`src/rtl/uart_pkg.sv`:
```
`default_nettype none
// ============================================================================
// uart_pkg : shared types and constants for the UART receive path
// Rev 1.0
// ============================================================================
package uart_pkg;

  localparam int DEF_CLKS_PER_BIT = 868;
  localparam int DEF_FIFO_DEPTH   = 8;
  localparam int DATA_W           = 8;

  typedef enum logic [2:0] {
    IDLE      = 3'd0,
    START     = 3'd1,
    DATA      = 3'd2,
    STOP      = 3'd3,
    WAIT_HIGH = 3'd4
  } rx_state_t;

endpackage
`default_nettype wire

```
`src/rtl/uart_rx_fifo_if.sv`:
```
`default_nettype none
// ============================================================================
// uart_rx_fifo_if : serial line input plus the CPU-side read/pop/flag bundle
// Rev 1.0
// ============================================================================
interface uart_rx_fifo_if #(
  parameter int FIFO_DEPTH = uart_pkg::DEF_FIFO_DEPTH
) ();
  import uart_pkg::*;

  logic                        rxd;
  logic                        rx_pop;
  logic                        err_clr;
  logic [DATA_W-1:0]           rx_data;
  logic                        rx_valid;
  logic [$clog2(FIFO_DEPTH):0] rx_level;
  logic                        frame_err;
  logic                        overrun;

  modport master (
    output rxd, rx_pop, err_clr,
    input  rx_data, rx_valid, rx_level, frame_err, overrun
  );

  modport slave (
    input  rxd, rx_pop, err_clr,
    output rx_data, rx_valid, rx_level, frame_err, overrun
  );

endinterface
`default_nettype wire

```
`src/rtl/sync_fifo.sv`:
```
`default_nettype none
// ============================================================================
// sync_fifo : single-clock show-ahead FIFO; head reads 0 while empty
// Rev 1.0
// ============================================================================
module sync_fifo #(
  parameter int WIDTH = 8,
  parameter int DEPTH = 8
) (
  input  logic                     clk,
  input  logic                     rst_n,
  input  logic                     push,
  input  logic [WIDTH-1:0]         push_data,
  input  logic                     pop,
  output logic [WIDTH-1:0]         head,
  output logic                     full,
  output logic                     empty,
  output logic [$clog2(DEPTH):0]   level
);
  localparam int AW = $clog2(DEPTH);

  logic [WIDTH-1:0] mem [DEPTH];
  logic [AW-1:0]    wptr;
  logic [AW-1:0]    rptr;
  logic             do_push;
  logic             do_pop;

  assign empty   = (level == '0);
  assign full    = (level == (AW+1)'(DEPTH));
  assign do_pop  = pop && !empty;
  // A pop in the same cycle frees the slot, so a full FIFO still accepts the push.
  assign do_push = push && (!full || do_pop);

  always_ff @(posedge clk) begin
    if (do_push) begin
      mem[wptr] <= push_data;
    end
  end

  always_ff @(posedge clk or negedge rst_n) begin
    if (!rst_n) begin
      wptr  <= '0;
      rptr  <= '0;
      level <= '0;
    end else begin
      if (do_push) begin
        wptr <= wptr + 1'b1;
      end
      if (do_pop) begin
        rptr <= rptr + 1'b1;
      end
      case ({do_push, do_pop})
        2'b10:   level <= level + 1'b1;
        2'b01:   level <= level - 1'b1;
        default: level <= level;
      endcase
    end
  end

  assign head = empty ? '0 : mem[rptr];

endmodule
`default_nettype wire

```
`src/rtl/uart_rx_fifo.sv`:
```
`default_nettype none
// ============================================================================
// uart_rx_fifo : 8N1 oversampling receiver feeding a show-ahead byte FIFO
// Rev 1.0
// ============================================================================
module uart_rx_fifo
  import uart_pkg::*;
#(
  parameter int CLKS_PER_BIT = DEF_CLKS_PER_BIT,
  parameter int FIFO_DEPTH   = DEF_FIFO_DEPTH
) (
  input  logic          clk,
  input  logic          rst_n,
  uart_rx_fifo_if.slave bus
);
  localparam int              BW       = $clog2(CLKS_PER_BIT);
  localparam int              LW       = $clog2(FIFO_DEPTH) + 1;
  localparam logic [BW-1:0]   BIT_LAST = BW'(CLKS_PER_BIT - 1);
  localparam logic [BW-1:0]   BIT_MID  = BW'(CLKS_PER_BIT / 2 - 1);

  logic              sync1;
  logic              rxs;
  logic              rxs_prev;
  rx_state_t         state;
  logic [BW-1:0]     bcnt;
  logic [2:0]        bidx;
  logic [DATA_W-1:0] shreg;
  logic              frame_err;
  logic              overrun;
  logic              push;
  logic              fifo_full;
  logic              fifo_empty;
  logic [LW-1:0]     level;
  logic [DATA_W-1:0] head;

  // Idle-high reset values keep the edge detector quiet coming out of reset.
  always_ff @(posedge clk or negedge rst_n) begin
    if (!rst_n) begin
      sync1    <= 1'b1;
      rxs      <= 1'b1;
      rxs_prev <= 1'b1;
    end else begin
      sync1    <= bus.rxd;
      rxs      <= sync1;
      rxs_prev <= rxs;
    end
  end

  always_ff @(posedge clk or negedge rst_n) begin
    if (!rst_n) begin
      state     <= IDLE;
      bcnt      <= '0;
      bidx      <= '0;
      shreg     <= '0;
      frame_err <= 1'b0;
    end else begin
      if (bus.err_clr) begin
        frame_err <= 1'b0;
      end
      case (state)
        IDLE: begin
          if (rxs_prev && !rxs) begin
            state <= START;
            bcnt  <= '0;
          end
        end
        START: begin
          if (bcnt == BIT_MID) begin
            bcnt  <= '0;
            bidx  <= '0;
            state <= rxs ? IDLE : DATA;
          end else begin
            bcnt <= bcnt + 1'b1;
          end
        end
        DATA: begin
          if (bcnt == BIT_LAST) begin
            bcnt  <= '0;
            shreg <= {rxs, shreg[DATA_W-1:1]};
            bidx  <= bidx + 1'b1;
            if (bidx == 3'd7) begin
              state <= STOP;
            end
          end else begin
            bcnt <= bcnt + 1'b1;
          end
        end
        STOP: begin
          if (bcnt == BIT_LAST) begin
            bcnt <= '0;
            if (rxs) begin
              state <= IDLE;
            end else begin
              frame_err <= 1'b1;
              state     <= WAIT_HIGH;
            end
          end else begin
            bcnt <= bcnt + 1'b1;
          end
        end
        WAIT_HIGH: begin
          // A held-low break yields one error; re-arm only once the line idles.
          if (rxs) begin
            state <= IDLE;
          end
        end
        default: state <= IDLE;
      endcase
    end
  end

  assign push = (state == STOP) && (bcnt == BIT_LAST) && rxs;

  always_ff @(posedge clk or negedge rst_n) begin
    if (!rst_n) begin
      overrun <= 1'b0;
    end else begin
      if (bus.err_clr) begin
        overrun <= 1'b0;
      end
      if (push && fifo_full && !bus.rx_pop) begin
        overrun <= 1'b1;
      end
    end
  end

  sync_fifo #(
    .WIDTH (DATA_W),
    .DEPTH (FIFO_DEPTH)
  ) u_fifo (
    .clk       (clk),
    .rst_n     (rst_n),
    .push      (push),
    .push_data (shreg),
    .pop       (bus.rx_pop),
    .head      (head),
    .full      (fifo_full),
    .empty     (fifo_empty),
    .level     (level)
  );

  assign bus.rx_data   = head;
  assign bus.rx_valid  = !fifo_empty;
  assign bus.rx_level  = level;
  assign bus.frame_err = frame_err;
  assign bus.overrun   = overrun;

endmodule
`default_nettype wire

```
`src/flat_wrapper.sv`:
```
// flat-port wrapper written by rule: the top's interface ports become plain ports
module uart_rx_fifo_flat import uart_pkg::*;
#(
  parameter int CLKS_PER_BIT = DEF_CLKS_PER_BIT,
  parameter int FIFO_DEPTH   = DEF_FIFO_DEPTH
)
  (clk, rst_n, bus_rxd, bus_rx_pop, bus_err_clr, bus_rx_data, bus_rx_valid, bus_rx_level, bus_frame_err, bus_overrun);
  uart_rx_fifo_if #(.FIFO_DEPTH(FIFO_DEPTH)) bus_i ();
  input  logic clk;
  input  logic rst_n;
  input wire logic [$bits(bus_i.rxd)-1:0] bus_rxd;
  input wire logic [$bits(bus_i.rx_pop)-1:0] bus_rx_pop;
  input wire logic [$bits(bus_i.err_clr)-1:0] bus_err_clr;
  output wire logic [$bits(bus_i.rx_data)-1:0] bus_rx_data;
  output wire logic [$bits(bus_i.rx_valid)-1:0] bus_rx_valid;
  output wire logic [$bits(bus_i.rx_level)-1:0] bus_rx_level;
  output wire logic [$bits(bus_i.frame_err)-1:0] bus_frame_err;
  output wire logic [$bits(bus_i.overrun)-1:0] bus_overrun;
  assign bus_i.rxd = bus_rxd;
  assign bus_i.rx_pop = bus_rx_pop;
  assign bus_i.err_clr = bus_err_clr;
  assign bus_rx_data = bus_i.rx_data;
  assign bus_rx_valid = bus_i.rx_valid;
  assign bus_rx_level = bus_i.rx_level;
  assign bus_frame_err = bus_i.frame_err;
  assign bus_overrun = bus_i.overrun;
  uart_rx_fifo #(.CLKS_PER_BIT(CLKS_PER_BIT), .FIFO_DEPTH(FIFO_DEPTH)) u_core (.clk(clk), .rst_n(rst_n), .bus(bus_i));
endmodule
```
`config.mk`:
```
export PLATFORM = asap7
export DESIGN_NAME = uart_rx_fifo_flat
export DESIGN_NICKNAME = d
export VERILOG_FILES = /design/src/rtl/uart_pkg.sv /design/src/rtl/uart_rx_fifo_if.sv /design/src/rtl/sync_fifo.sv /design/src/rtl/uart_rx_fifo.sv /design/src/flat_wrapper.sv
export SDC_FILE = /design/constraint.sdc
export NUM_CORES = 1
export LEC_CHECK = 0
export BUFFER_PORTS_ARGS = -buffer_cell BUFx3_ASAP7_75t_R
export CORE_UTILIZATION = 60
export CORNER = BC
export CTS_CLUSTER_DIAMETER = 5
export CTS_CLUSTER_SIZE = 10
export DETAILED_ROUTE_END_ITERATION = 6
export PLACE_DENSITY = 0.79
export SYNTH_ARGS = -nofsm -noshare
export SYNTH_HDL_FRONTEND = slang
export SYNTH_SLANG_ARGS = --single-unit
```
`constraint.sdc`:
```
# times in ps, capacitances in fF
create_clock -name clk -period 340 [get_ports clk]
set_clock_uncertainty 15 [all_clocks]
set_input_delay 34 -clock clk [delete_from_list [all_inputs] [get_ports clk]]
set_output_delay 34 -clock clk [all_outputs]
set_load 5 [all_outputs]
```
==> qor.yml, run 1 <==
sta:
  tns_ps: 0
  rsz0062_at_grt: "false"
  finalCritPeriodShare_pct: 88.6
  setup_viol: 0
  drv_slew: 0
  hold-worst-slack_ps: 3.40
  hold_viol_final: 0
  max_freq_mhz: 3320
  slew_headroom_pct: 61.5
  worst_slew_pin_slew_ps: 123
  min_period_ps: 301
routing:
  remaining_drc_errors: 0
  wirelength_um: 1440
  routedWlPerCell_um: 1.97
  firstDrtPassIters: 4
  vias_per_cell: 7.38
  ant_nets: 0
  dr_total_vias: 5418
  drtIter0Drc: 92
critical_path:
  arrival_ps: 252
  cp_max_fo: 19
  cp-start-kind: "flip-flop"
  required_ps: 291
  path_class: "reg -> out"
  crit_path_end_kind: "output port"
floorplan:
  die_h_um: 13.5
  start_util_pct: 61.2
  row_count: 42
  die_w_um: 13.5
  placeableCoreArea_um2: 130
  die_area_um2: 183
  io_pins: 20
clock_tree:
  cts_buffers: 9
  clk_transition_reported_paths_ps: 21
  clk-insertion-delay-late_ps: 50
  cts.hold.buffers_added: 10
  cts.path.max_buffers: 2
  cts_tree: "done"
  htree_levels: 3
  cts_setup_buffers: 0
  root_buffer: "BUFx4"
  ctsResizeCount: 0
  clkSinkCount: 103
final_layout:
  areaGrowthSynthToFinish_pct: 7.99
  final_cells: 734
  n_antenna_cell: 0
  postLayoutCoreUtil_pct: 66.1
  fin_nets: 651
  drive_gt1_share_pct: 31.4
power_and_ir_drop:
  p_leak_nw: 52.4
  pwr_density_cell_mw_per_mm2: 16200
  ir_drop_mv: 4.93
outcome:
  status: "completed"
synthesis:
  avgSynthCellArea_um2: 0.134
  yosys_warnings: 1
  ys.flop_type: "DFFHQNx1"
  syn_area_um2: 79.8
  synth-seq-cells: 103
  synthArstFlopShare_pct: 37.9
  yosysSeqAreaShare_pct: 41.9
  syn_inst: 595
  ys_types: 37
placed_design:
  dp_hpwl_um: 1070
  dp_cells: 707
  portBuffers: 19
  place.gp.congestion: 0.575
global_routing:
  grt_pass1_vias: 4873
  grt_pass1_wl_um: 2340
  globalRoute.totalOverflow: 0
  track_usage_pct: 10.2
  grt_start_max_net_pins: 43
job:
  drv_cap: 0
worst_hold_path:
  hold_class: "in -> reg"
## Yosys cell counts, drive strengths merged (7+ instances only)
| cell type | count | area share, % |
|---|---|---|
| AND2 | 75 | 8.3 |
| OR5 | 14 | 2.1 |
| DFFASRHQN | 39 | 19 |
| AOI21 | 77 | 11 |
| INV | 70 | 3.8 |
| AND5 | 9 | 2.0 |
| OR3 | 38 | 4.2 |
| NAND2 | 41 | 4.5 |
| OA21 | 18 | 2.3 |
| DFFHQN | 64 | 23 |
| AND3 | 16 | 1.8 |
| NOR2 | 15 | 1.7 |
| OA211 | 39 | 5.7 |
| XNOR2 | 7 | 1.4 |
| BUF | 33 | 3.1 |
## final timing paths
check	startpoint	slack (ps)	cells after the start	to
worst max-delay path	u_core.u_fifo.rptr[1]	39	6	bus_rx_data[1]
worst min-delay path	bus_rx_pop	3	4	u_core.u_fifo.rptr[0]
worst max register to register	u_core.state[1]	60	8	u_core.u_fifo.level[2]
worst min register to register	u_core.sync1	18	1	u_core.rxs
max in group asynchronous	rst_n	248	5	u_core.shreg[1]
min in group asynchronous	rst_n	6	5	u_core.rxs_prev
## cell type report
| type | count | area (um^2) |
|---|---|---|
| clock buffers | 15 | 1.79 |
| clock inverters | 1 | 0.117 |
| fillers | 688 | 44.3 |
| inverters | 70 | 3.06 |
| multi-input cells | 388 | 40.8 |
| flip-flops and latches | 103 | 33.4 |
| well taps | 84 | 2.45 |
| tie cells | 39 | 1.71 |
| repair buffers | 34 | 2.81 |
## registers in the layout (all words and copies together) (netlist names), 3 cells and up
register	flops
u_core.bcnt	10
u_core.state	3
u_core.u_fifo.wptr	3
u_core.shreg	8
u_core.u_fifo.level	4
u_core.u_fifo.mem	64
u_core.bidx	3
u_core.u_fifo.rptr	3
## per-layer routing
layer  wire length (um)  GRT usage (%)  vias to the layer above
M1                    -              -                     2096
M2                  525           22.6                     2972
M3                  757           21.7                      316
M4                  121           2.05                       34
M5                   38           3.32                        0
M6                    0              0                        0
M7                    0              0                        -
## critical path: stages, from the launching register on
cell,delay (ps)
DFFASRHQNx1,42
BUFx3,25
INVx1,36
OA211x2,41
OR3x1,23
AND3x1,14
BUFx3,17
## cell usage in the layout, fill, tap and decap left out, types with 2 or more instances in the layout
cell type and count:
AND2x2 74, AND3x1 16, AND4x1 4, AND5x1 6, AND5x2 3, AO21x1 5
AO221x1 3, AO22x1 2, AO32x1 2, AOI21x1 77, BUFx2 14, BUFx3 23
BUFx4 10, DFFASRHQNx1 39, DFFHQNx1 64, INVx1 70, NAND2x1 41, NAND3x1 4
NOR2x1 14, OA211x2 39, OA21x2 18, OAI21x1 5, OR2x2 5, OR3x1 36
OR4x1 4, OR5x1 13, TIEHIx1 39, XNOR2x2 7
## metrics by stage
| stage | power, mW | cell area [um^2] | setup WS [ps] |
|---|---|---|---|
| after floorplan | 1.03 | 81.4 | 82.8 |
| after global placement | 1.12 | 83.4 | 74.6 |
| after detailed placement | 1.12 | 83.4 | 67.3 |
| after CTS | 1.40 | 86.1 | 40.0 |
| after global routing | 1.43 | 86.2 | 28.4 |
| final | 1.39 | 86.2 | 38.6 |
## logic make-up (layout without fill, tap and decap cells)
| logic type | after synthesis | in the layout | synth area share [%] |
|---|---|---|---|
| simple gates | 226 | 226 | 27.1 |
| buf+inv | 103 | 120 | 6.93 |
| flops | 103 | 103 | 41.9 |
| other cells | 1 | 39 | 0.0548 |
| fa+ha+maj | 1 | 1 | 0.256 |
| xor+xnor | 7 | 7 | 1.41 |
| compound gates | 154 | 154 | 22.4 |
## power by group
part | internal, mW | switching [mW] | total, mW
registers | 0.462 | 0.0624 | 0.524
logic | 0.279 | 0.310 | 0.589
clock network | 0.130 | 0.150 | 0.280
Power figures use the tool's default switching activity.
==> run 2: changes to the inputs <==
==> constraint.sdc (replaced) <==
# times in ps, capacitances in fF
create_clock -name clk -period 380 [get_ports clk]
set_clock_uncertainty 15 [all_clocks]
set_input_delay 57 -clock clk [delete_from_list [all_inputs] [get_ports clk]]
set_output_delay 57 -clock clk [all_outputs]
set_load 5 [all_outputs]
==> run 2 against run 1 <==
- die area stayed put
- sequential share of layout area is 0.13 points higher
- critical path depth is 1 lower
- global-route usage is 0.24 points higher
==> qor.yml, run 2 (synthesis results as in run 1) <==
sta:
  slew_headroom_pct: 68.0  # was 61.5%
  rsz0062_at_grt: "false"  # unchanged
  min_period_ps: 353
  hold_viol_final: 0  # unchanged
  worst_slew_pin_slew_ps: 103  # was 123 ps
  drv_slew: 0  # unchanged
  hold-worst-slack_ps: 2.22  # was 3.40 ps
  setup_viol: 0  # unchanged
  max_freq_mhz: 2830
  tns_ps: 0  # unchanged
  finalCritPeriodShare_pct: 92.9
power_and_ir_drop:
  intPower_mw: 0.767  # was 0.871 mW
  p_comb_share_pct: 41.0  # was 42.3%
  p_leak_nw: 51.9  # was 52.4 nW
  seqPwrFrac_pct: 38.3  # was 37.6%
  power_frac_clock_pct: 20.7  # was 20.1%
  ir_drop_mv: 5.09  # was 4.93 mV
  switchingPower_mw: 0.484  # was 0.522 mW
  pwr_density_cell_mw_per_mm2: 14600  # was 16200 mW/mm^2
  p_sw_share_pct: 38.7  # was 37.5%
placed_design:
  portBuffers: 19  # unchanged
  dp_cells: 705  # was 707
  place.gp.congestion: 0.538  # was 0.575
  dp_hpwl_um: 1100  # was 1070 um
global_routing:
  track_usage_pct: 10.4  # was 10.2%
  grt_start_max_net_pins: 44  # was 43
  grt_pass1_wl_um: 2440  # was 2340 um
  grt_pass1_vias: 5092  # was 4873
  globalRoute.totalOverflow: 0  # unchanged
routing:
  drtIter0Drc: 122  # was 92
  vias_per_cell: 7.51  # was 7.38
  firstDrtPassIters: 3  # was 4
  routedWlPerCell_um: 2.03  # was 1.97 um
  wirelength_um: 1470  # was 1440 um
  ant_nets: 0  # unchanged
  dr_total_vias: 5435  # was 5418
  remaining_drc_errors: 0  # unchanged
critical_path:
  arrival_ps: 281  # was 252 ps
  path_class: "reg -> out"  # unchanged
  cp_max_fo: 19  # unchanged
  slowest_delay_ps: 79  # was 42 ps
  cp_cell_sequence: "INVx1 -> OA211x2 -> OR3x1 -> AND3x1 -> BUFx3"  # was BUFx3 -> INVx1 -> OA211x2 -> OR3x1 -> AND3x1 -> BUFx3
  cp-start-kind: "flip-flop"  # unchanged
  critical_path_buf_inv_count: 2  # was 3
  crit_family: "flip-flops"  # was buffers and inverters
  required_ps: 308  # was 291 ps
  crit_path_end_kind: "output port"  # unchanged
  cpMaxStageDelayCell: "DFFASRHQNx1"  # unchanged
outcome:
  status: "completed"  # unchanged
floorplan:
  die_h_um: 13.5  # unchanged
  placeableCoreArea_um2: 130  # unchanged
  io_pins: 20  # unchanged
  die_area_um2: 183  # unchanged
  die_w_um: 13.5  # unchanged
  row_count: 42  # unchanged
  start_util_pct: 61.2  # unchanged
final_layout:
  postLayoutCoreUtil_pct: 65.8  # was 66.1%
  final_cells: 724  # was 734
  regArea_um2: 33.4  # unchanged
  final_cell_mix: "AOI21x1, AND2x2, INVx1, DFFHQNx1, NAND2x1"  # unchanged
  largest_register: "u_core.u_fifo.mem"  # unchanged
  fin_nets: 641  # was 651
  n_antenna_cell: 0  # unchanged
  areaGrowthSynthToFinish_pct: 7.64  # was 7.99%
  largest_reg_flops: 64  # unchanged
  n_fill_cell: 669  # was 688
  mostFrequentLayoutCell: "AOI21x1"  # unchanged
  multiInputGateArea_um2: 40.8  # unchanged
  drive_gt1_share_pct: 30.3  # was 31.4%
  top_regs: "u_core.u_fifo.mem (64), u_core.bcnt (10), u_core.shreg (8)"  # unchanged
job:
  drv_cap: 0  # unchanged
clock_tree:
  clk_transition_reported_paths_ps: 26  # was 21 ps
  cts_buffers: 9  # unchanged
  htree_levels: 3  # unchanged
  cts_tree: "done"  # unchanged
  cts_setup_buffers: 0  # unchanged
  ctsResizeCount: 0  # unchanged
  root_buffer: "BUFx4"  # unchanged
  cts.hold.buffers_added: 3  # was 10
  clk-insertion-delay-late_ps: 53  # was 50 ps
  cts.path.max_buffers: 2  # unchanged
  clkSinkCount: 103  # unchanged
worst_hold_path:
  hold_class: "in -> reg"  # unchanged
[run 2: worst paths after layout]
path / startpoint / end / slack, ps / cells past startpoint
setup / recovery: u_core.u_fifo.rptr[1] / bus_rx_data[2] / 27 / 5
max in group asynchronous: rst_n / u_core.rxs_prev / 297 / 2
min in group asynchronous: rst_n / u_core.bcnt[2] / 9 / 2
setup reg to reg: u_core.state[2] / u_core.u_fifo.mem[1][4] / 89 / 5
hold reg to reg: u_core.sync1 / u_core.rxs / 17 / 1
hold / removal: bus_err_clr / u_core.bus.overrun / 2 / 3
[run 2: power by group through the flow]
stage	Combinational, mW	Clock [mW]	Sequential (mW)
finish	0.513	0.259	0.479
CTS	0.510	0.261	0.479
global route	0.531	0.272	0.483
global placement	0.503	0	0.492
floorplan	0.459	0	0.463
detailed placement	0.509	0	0.493
[run 2: routing by layer]
metal  wire, um  track usage [%]  up-vias
M1            -                -     2076
M2          532             22.8     2991
M3          782             22.7      324
M4          134             3.38       44
M5           24             1.69        0
M6            0                0        0
M7            0                0        -
[run 2: worst min-delay path, stage by stage]
cell    delay [ps]
BUFx3            9
INVx1            5
AO32x1          13
[run 2: final cells by class]
cell class,instances,share of cell area (%)
inverters,70,3.57
well taps,84,2.85
repair buffers,24,2.39
clock buffers,10,1.58
clock inverters,6,1.21
tie cells,39,1.99
flip-flops and latches,103,38.9
multi-input cells,388,47.5
[run 2: through the flow]
stage / power [mW] / cell area [um^2] / worst slack, ps
after floorplan: 0.922 / 81.4 / 123
after global placement: 0.995 / 83.3 / 91.6
after detailed placement: 1.00 / 83.3 / 88.0
after CTS: 1.25 / 85.9 / 31.4
after global routing: 1.29 / 85.9 / 18.0
final: 1.25 / 85.9 / 26.8
==> run 3: changes to the inputs <==
SYNTH_HIERARCHICAL = 1   (was unset)
SYNTH_MINIMUM_KEEP_SIZE = 0   (was unset)
==> run 3 against run 2 <==
- routed wire length decreased by 6.4%
- synthesized cell count increased by 0.84%
- clock-buffer cell count increased by 3
- largest power group unchanged
- sequential power increased by 1%
==> qor.yml, run 3 <==
outcome:
  status: "completed"  # unchanged
final_layout:
  final_cell_mix: "INVx1, AO21x1, AND3x1, DFFHQNx1, NAND2x1"  # was AOI21x1, AND2x2, INVx1, DFFHQNx1, NAND2x1
  top_regs: "u_core/u_fifo/mem (64), u_core/bcnt (10), u_core/shreg (8)"  # was u_core.u_fifo.mem (64), u_core.bcnt (10), u_core.shreg (8)
  largest_reg_flops: 64  # unchanged
  areaGrowthSynthToFinish_pct: 7.47  # was 7.64%
  fin_nets: 649  # was 641
  drive_gt1_share_pct: 23.6  # was 30.3%
  postLayoutCoreUtil_pct: 66.3  # was 65.8%
  largest_register: "u_core/u_fifo/mem"  # was u_core.u_fifo.mem
  n_antenna_cell: 0  # unchanged
  mostFrequentLayoutCell: "INVx1"  # was AOI21x1
  n_fill_cell: 644  # was 669
critical_path:
  cp_max_fo: 17  # was 19
  slowest_delay_ps: 83  # was 79 ps
  required_ps: 308  # about the same
  arrival_ps: 281  # about the same
  crit_path_end_kind: "output port"  # unchanged
  cpMaxStageDelayCell: "DFFASRHQNx1"  # unchanged
  cp_cell_sequence: "INVx1 -> AO21x1 -> AOI22x1 -> AND3x1 -> BUFx3"  # was INVx1 -> OA211x2 -> OR3x1 -> AND3x1 -> BUFx3
  path_class: "reg -> out"  # unchanged
  cp-start-kind: "flip-flop"  # unchanged
  r2r_cells: 11  # was 5
synthesis:
  ys.flop_type: "DFFHQNx1"  # unchanged
  ys_types: 39  # was 37
  yosysMostFrequentCell: "INVx1"  # was AOI21x1
  synth_largest_area_cell: "DFFHQNx1"  # unchanged
  synthArstFlopShare_pct: 37.9  # unchanged
  yosys_warnings: 34  # was 1
  yosysSeqAreaShare_pct: 43.4  # was 41.9%
  synth-seq-cells: 103  # unchanged
  synth_top_cell_area_share_pct: 24.2  # was 23.4%
  syn_inst: 600  # was 595
  syn_area_um2: 77.1  # was 79.8 um^2
  avgSynthCellArea_um2: 0.128  # was 0.134 um^2
  synth_common_cells: "INVx1, AO21x1, AND3x1, DFFHQNx1, NAND2x1"  # was AOI21x1, AND2x2, INVx1, DFFHQNx1, NAND2x1
  yosys-top-cells-area: "DFFHQNx1, DFFASRHQNx1, AO21x1, AND3x1, NAND2x1"  # was DFFHQNx1, DFFASRHQNx1, AOI21x1, AND2x2, OA211x2
floorplan:
  die_area_um2: 178  # was 183 um^2
  die_h_um: 13.3  # was 13.5 um
  row_count: 41  # was 42
  io_pins: 20  # unchanged
  die_w_um: 13.3  # was 13.5 um
  start_util_pct: 61.7  # was 61.2%
  placeableCoreArea_um2: 125  # was 130 um^2
sta:
  min_period_ps: 353  # about the same
  worst_slew_pin_slew_ps: 110  # was 103 ps
  tns_ps: 0  # unchanged
  finalCritPeriodShare_pct: 93.0  # was 92.9%
  setup_viol: 0  # unchanged
  max_freq_mhz: 2830  # about the same
  drv_slew: 0  # unchanged
  slew_headroom_pct: 65.6  # was 68.0%
  hold_viol_final: 0  # unchanged
  rsz0062_at_grt: "false"  # unchanged
placed_design:
  dp_hpwl_um: 954  # was 1100 um
  portBuffers: 19  # unchanged
  place.gp.congestion: 0.530  # was 0.538
clock_tree:
  cts_buffers: 9  # unchanged
  clk_transition_reported_paths_ps: 22  # was 26 ps
  cts_tree: "done"  # unchanged
  cts.path.max_buffers: 2  # unchanged
  clkSinkCount: 103  # unchanged
  root_buffer: "BUFx4"  # unchanged
  clk-insertion-delay-late_ps: 50  # was 53 ps
  htree_levels: 3  # unchanged
  cts_setup_buffers: 0  # unchanged
global_routing:
  globalRoute.totalOverflow: 0  # unchanged
  grt_pass1_wl_um: 2270  # was 2440 um
  grt_pass1_vias: 4850  # was 5092
  grt_start_max_net_pins: 40  # was 44
  track_usage_pct: 9.71  # was 10.4%
routing:
  dr_wl_m4_um: 124  # was 134 um
  drtIter0Drc: 136  # was 122
  firstDrtPassIters: 3  # unchanged
  ant_nets: 0  # unchanged
  remaining_drc_errors: 0  # unchanged
  routedWlPerCell_um: 1.89  # was 2.03 um
  dr_total_vias: 5324  # was 5435
  vias_per_cell: 7.29  # was 7.51
  wl_m2_um: 533  # was 532 um
  dr_wl_m3_um: 705  # was 782 um
  wirelength_um: 1380  # was 1470 um
job:
  drv_cap: 0  # unchanged
power_and_ir_drop:
  pwr_density_cell_mw_per_mm2: 16500  # was 14600 mW/mm^2
  p_leak_nw: 50.7  # was 51.9 nW
  ir_drop_mv: 13.7  # was 5.09 mV
worst_hold_path:
  hold_class: "in -> async"  # was in -> reg
==> run 3: changes by cell type after synthesis, sizes merged, moves of 16 or more <==
cell	change
INV	+16
AOI21	-74
AO21	+68
AND2	-42
AND3	+49
OR3	-19
==> run 3: layout make-up <==
class / instances / area, um^2 / share of cell area, %
clock inverters: 3 / 0.262 / 0.317
inverters: 86 / 3.81 / 4.59
flip-flops and latches: 103 / 33.4 / 40.4
well taps: 82 / 2.39 / 2.89
multi-input cells: 379 / 37.2 / 44.9
repair buffers: 25 / 2.22 / 2.68
tie cells: 39 / 1.71 / 2.06
clock buffers: 13 / 1.78 / 2.15
==> run 3: final timing paths <==
kind / endpoint / slack [ps] / startpoint
setup / recovery: bus_rx_data[6] / 27 / u_core/u_fifo/rptr[0]
min in group clk: u_core/bus.frame_err / 6 / bus_err_clr
setup reg to reg: u_core/u_fifo/level[2] / 64 / u_core/bcnt[1]
max in group asynchronous: u_core/rxs / 302 / rst_n
hold reg to reg: u_core/rxs / 17 / u_core/sync1
hold / removal: u_core/bcnt[7] / 2 / rst_n
==> run 3: metrics by stage <==
step / cell area [um^2] / hold WS (ps) / cells / power, mW / setup WS, ps
5_1_grt: 82.8 / 2.48 / 730 / 1.40 / 18.9
2_1_floorplan: 78.7 / 15.8 / 637 / 1.02 / 57.4
4_1_cts: 82.8 / 1.91 / 730 / 1.37 / 29.7
3_5_place_dp: 80.6 / 16.8 / 712 / 1.11 / 70.5
6_report: 82.8 / 2.03 / 730 / 1.37 / 26.6
3_3_place_gp: 80.6 / 16.0 / 712 / 1.11 / 78.7
==> run 3: routing by layer <==
metal	GRT usage, %	share of wire (%)
M2	22.1	39
M3	20.7	51
M4	2.80	9.0
M5	1.72	1.0
M6	0	0
M7	0	0
==> run 3: timing repair <==
item                                    4_1_cts  5_1_grt
gates resized for setup                       0        0
endpoints found under the setup margin        0        0
hold endpoints to repair                      1        0
hold buffers                                  2        0
==> run 3: kinds of logic (layout without fill, tap and decap cells) <==
kind of cell / Yosys count / in the layout / share of synthesized area [%]
other cells: 2 / 39 / 0.114
flops: 103 / 103 / 43.4
simple gates: 212 / 212 / 25.0
compound gates: 158 / 158 / 21.4
xor+xnor: 8 / 8 / 1.66
fa+ha+maj: 1 / 1 / 0.265
buf+inv: 116 / 127 / 8.19
==> run 3: power breakdown <==
part / leakage [nW] / switching (mW) / internal [mW]
Clock: 1.69 / 0.138 / 0.124
Sequential: 14.5 / 0.0699 / 0.414
Combinational: 34.5 / 0.325 / 0.296
==> run 3: worst max-delay path: cells and delay by family, from the launching register on <==
family                 cells  cell delay [ps]
flip-flops                 1               83
buffers and inverters      2               78
AO/OA/AOI/OAI              2               42
AND/OR/NAND/NOR            1               22
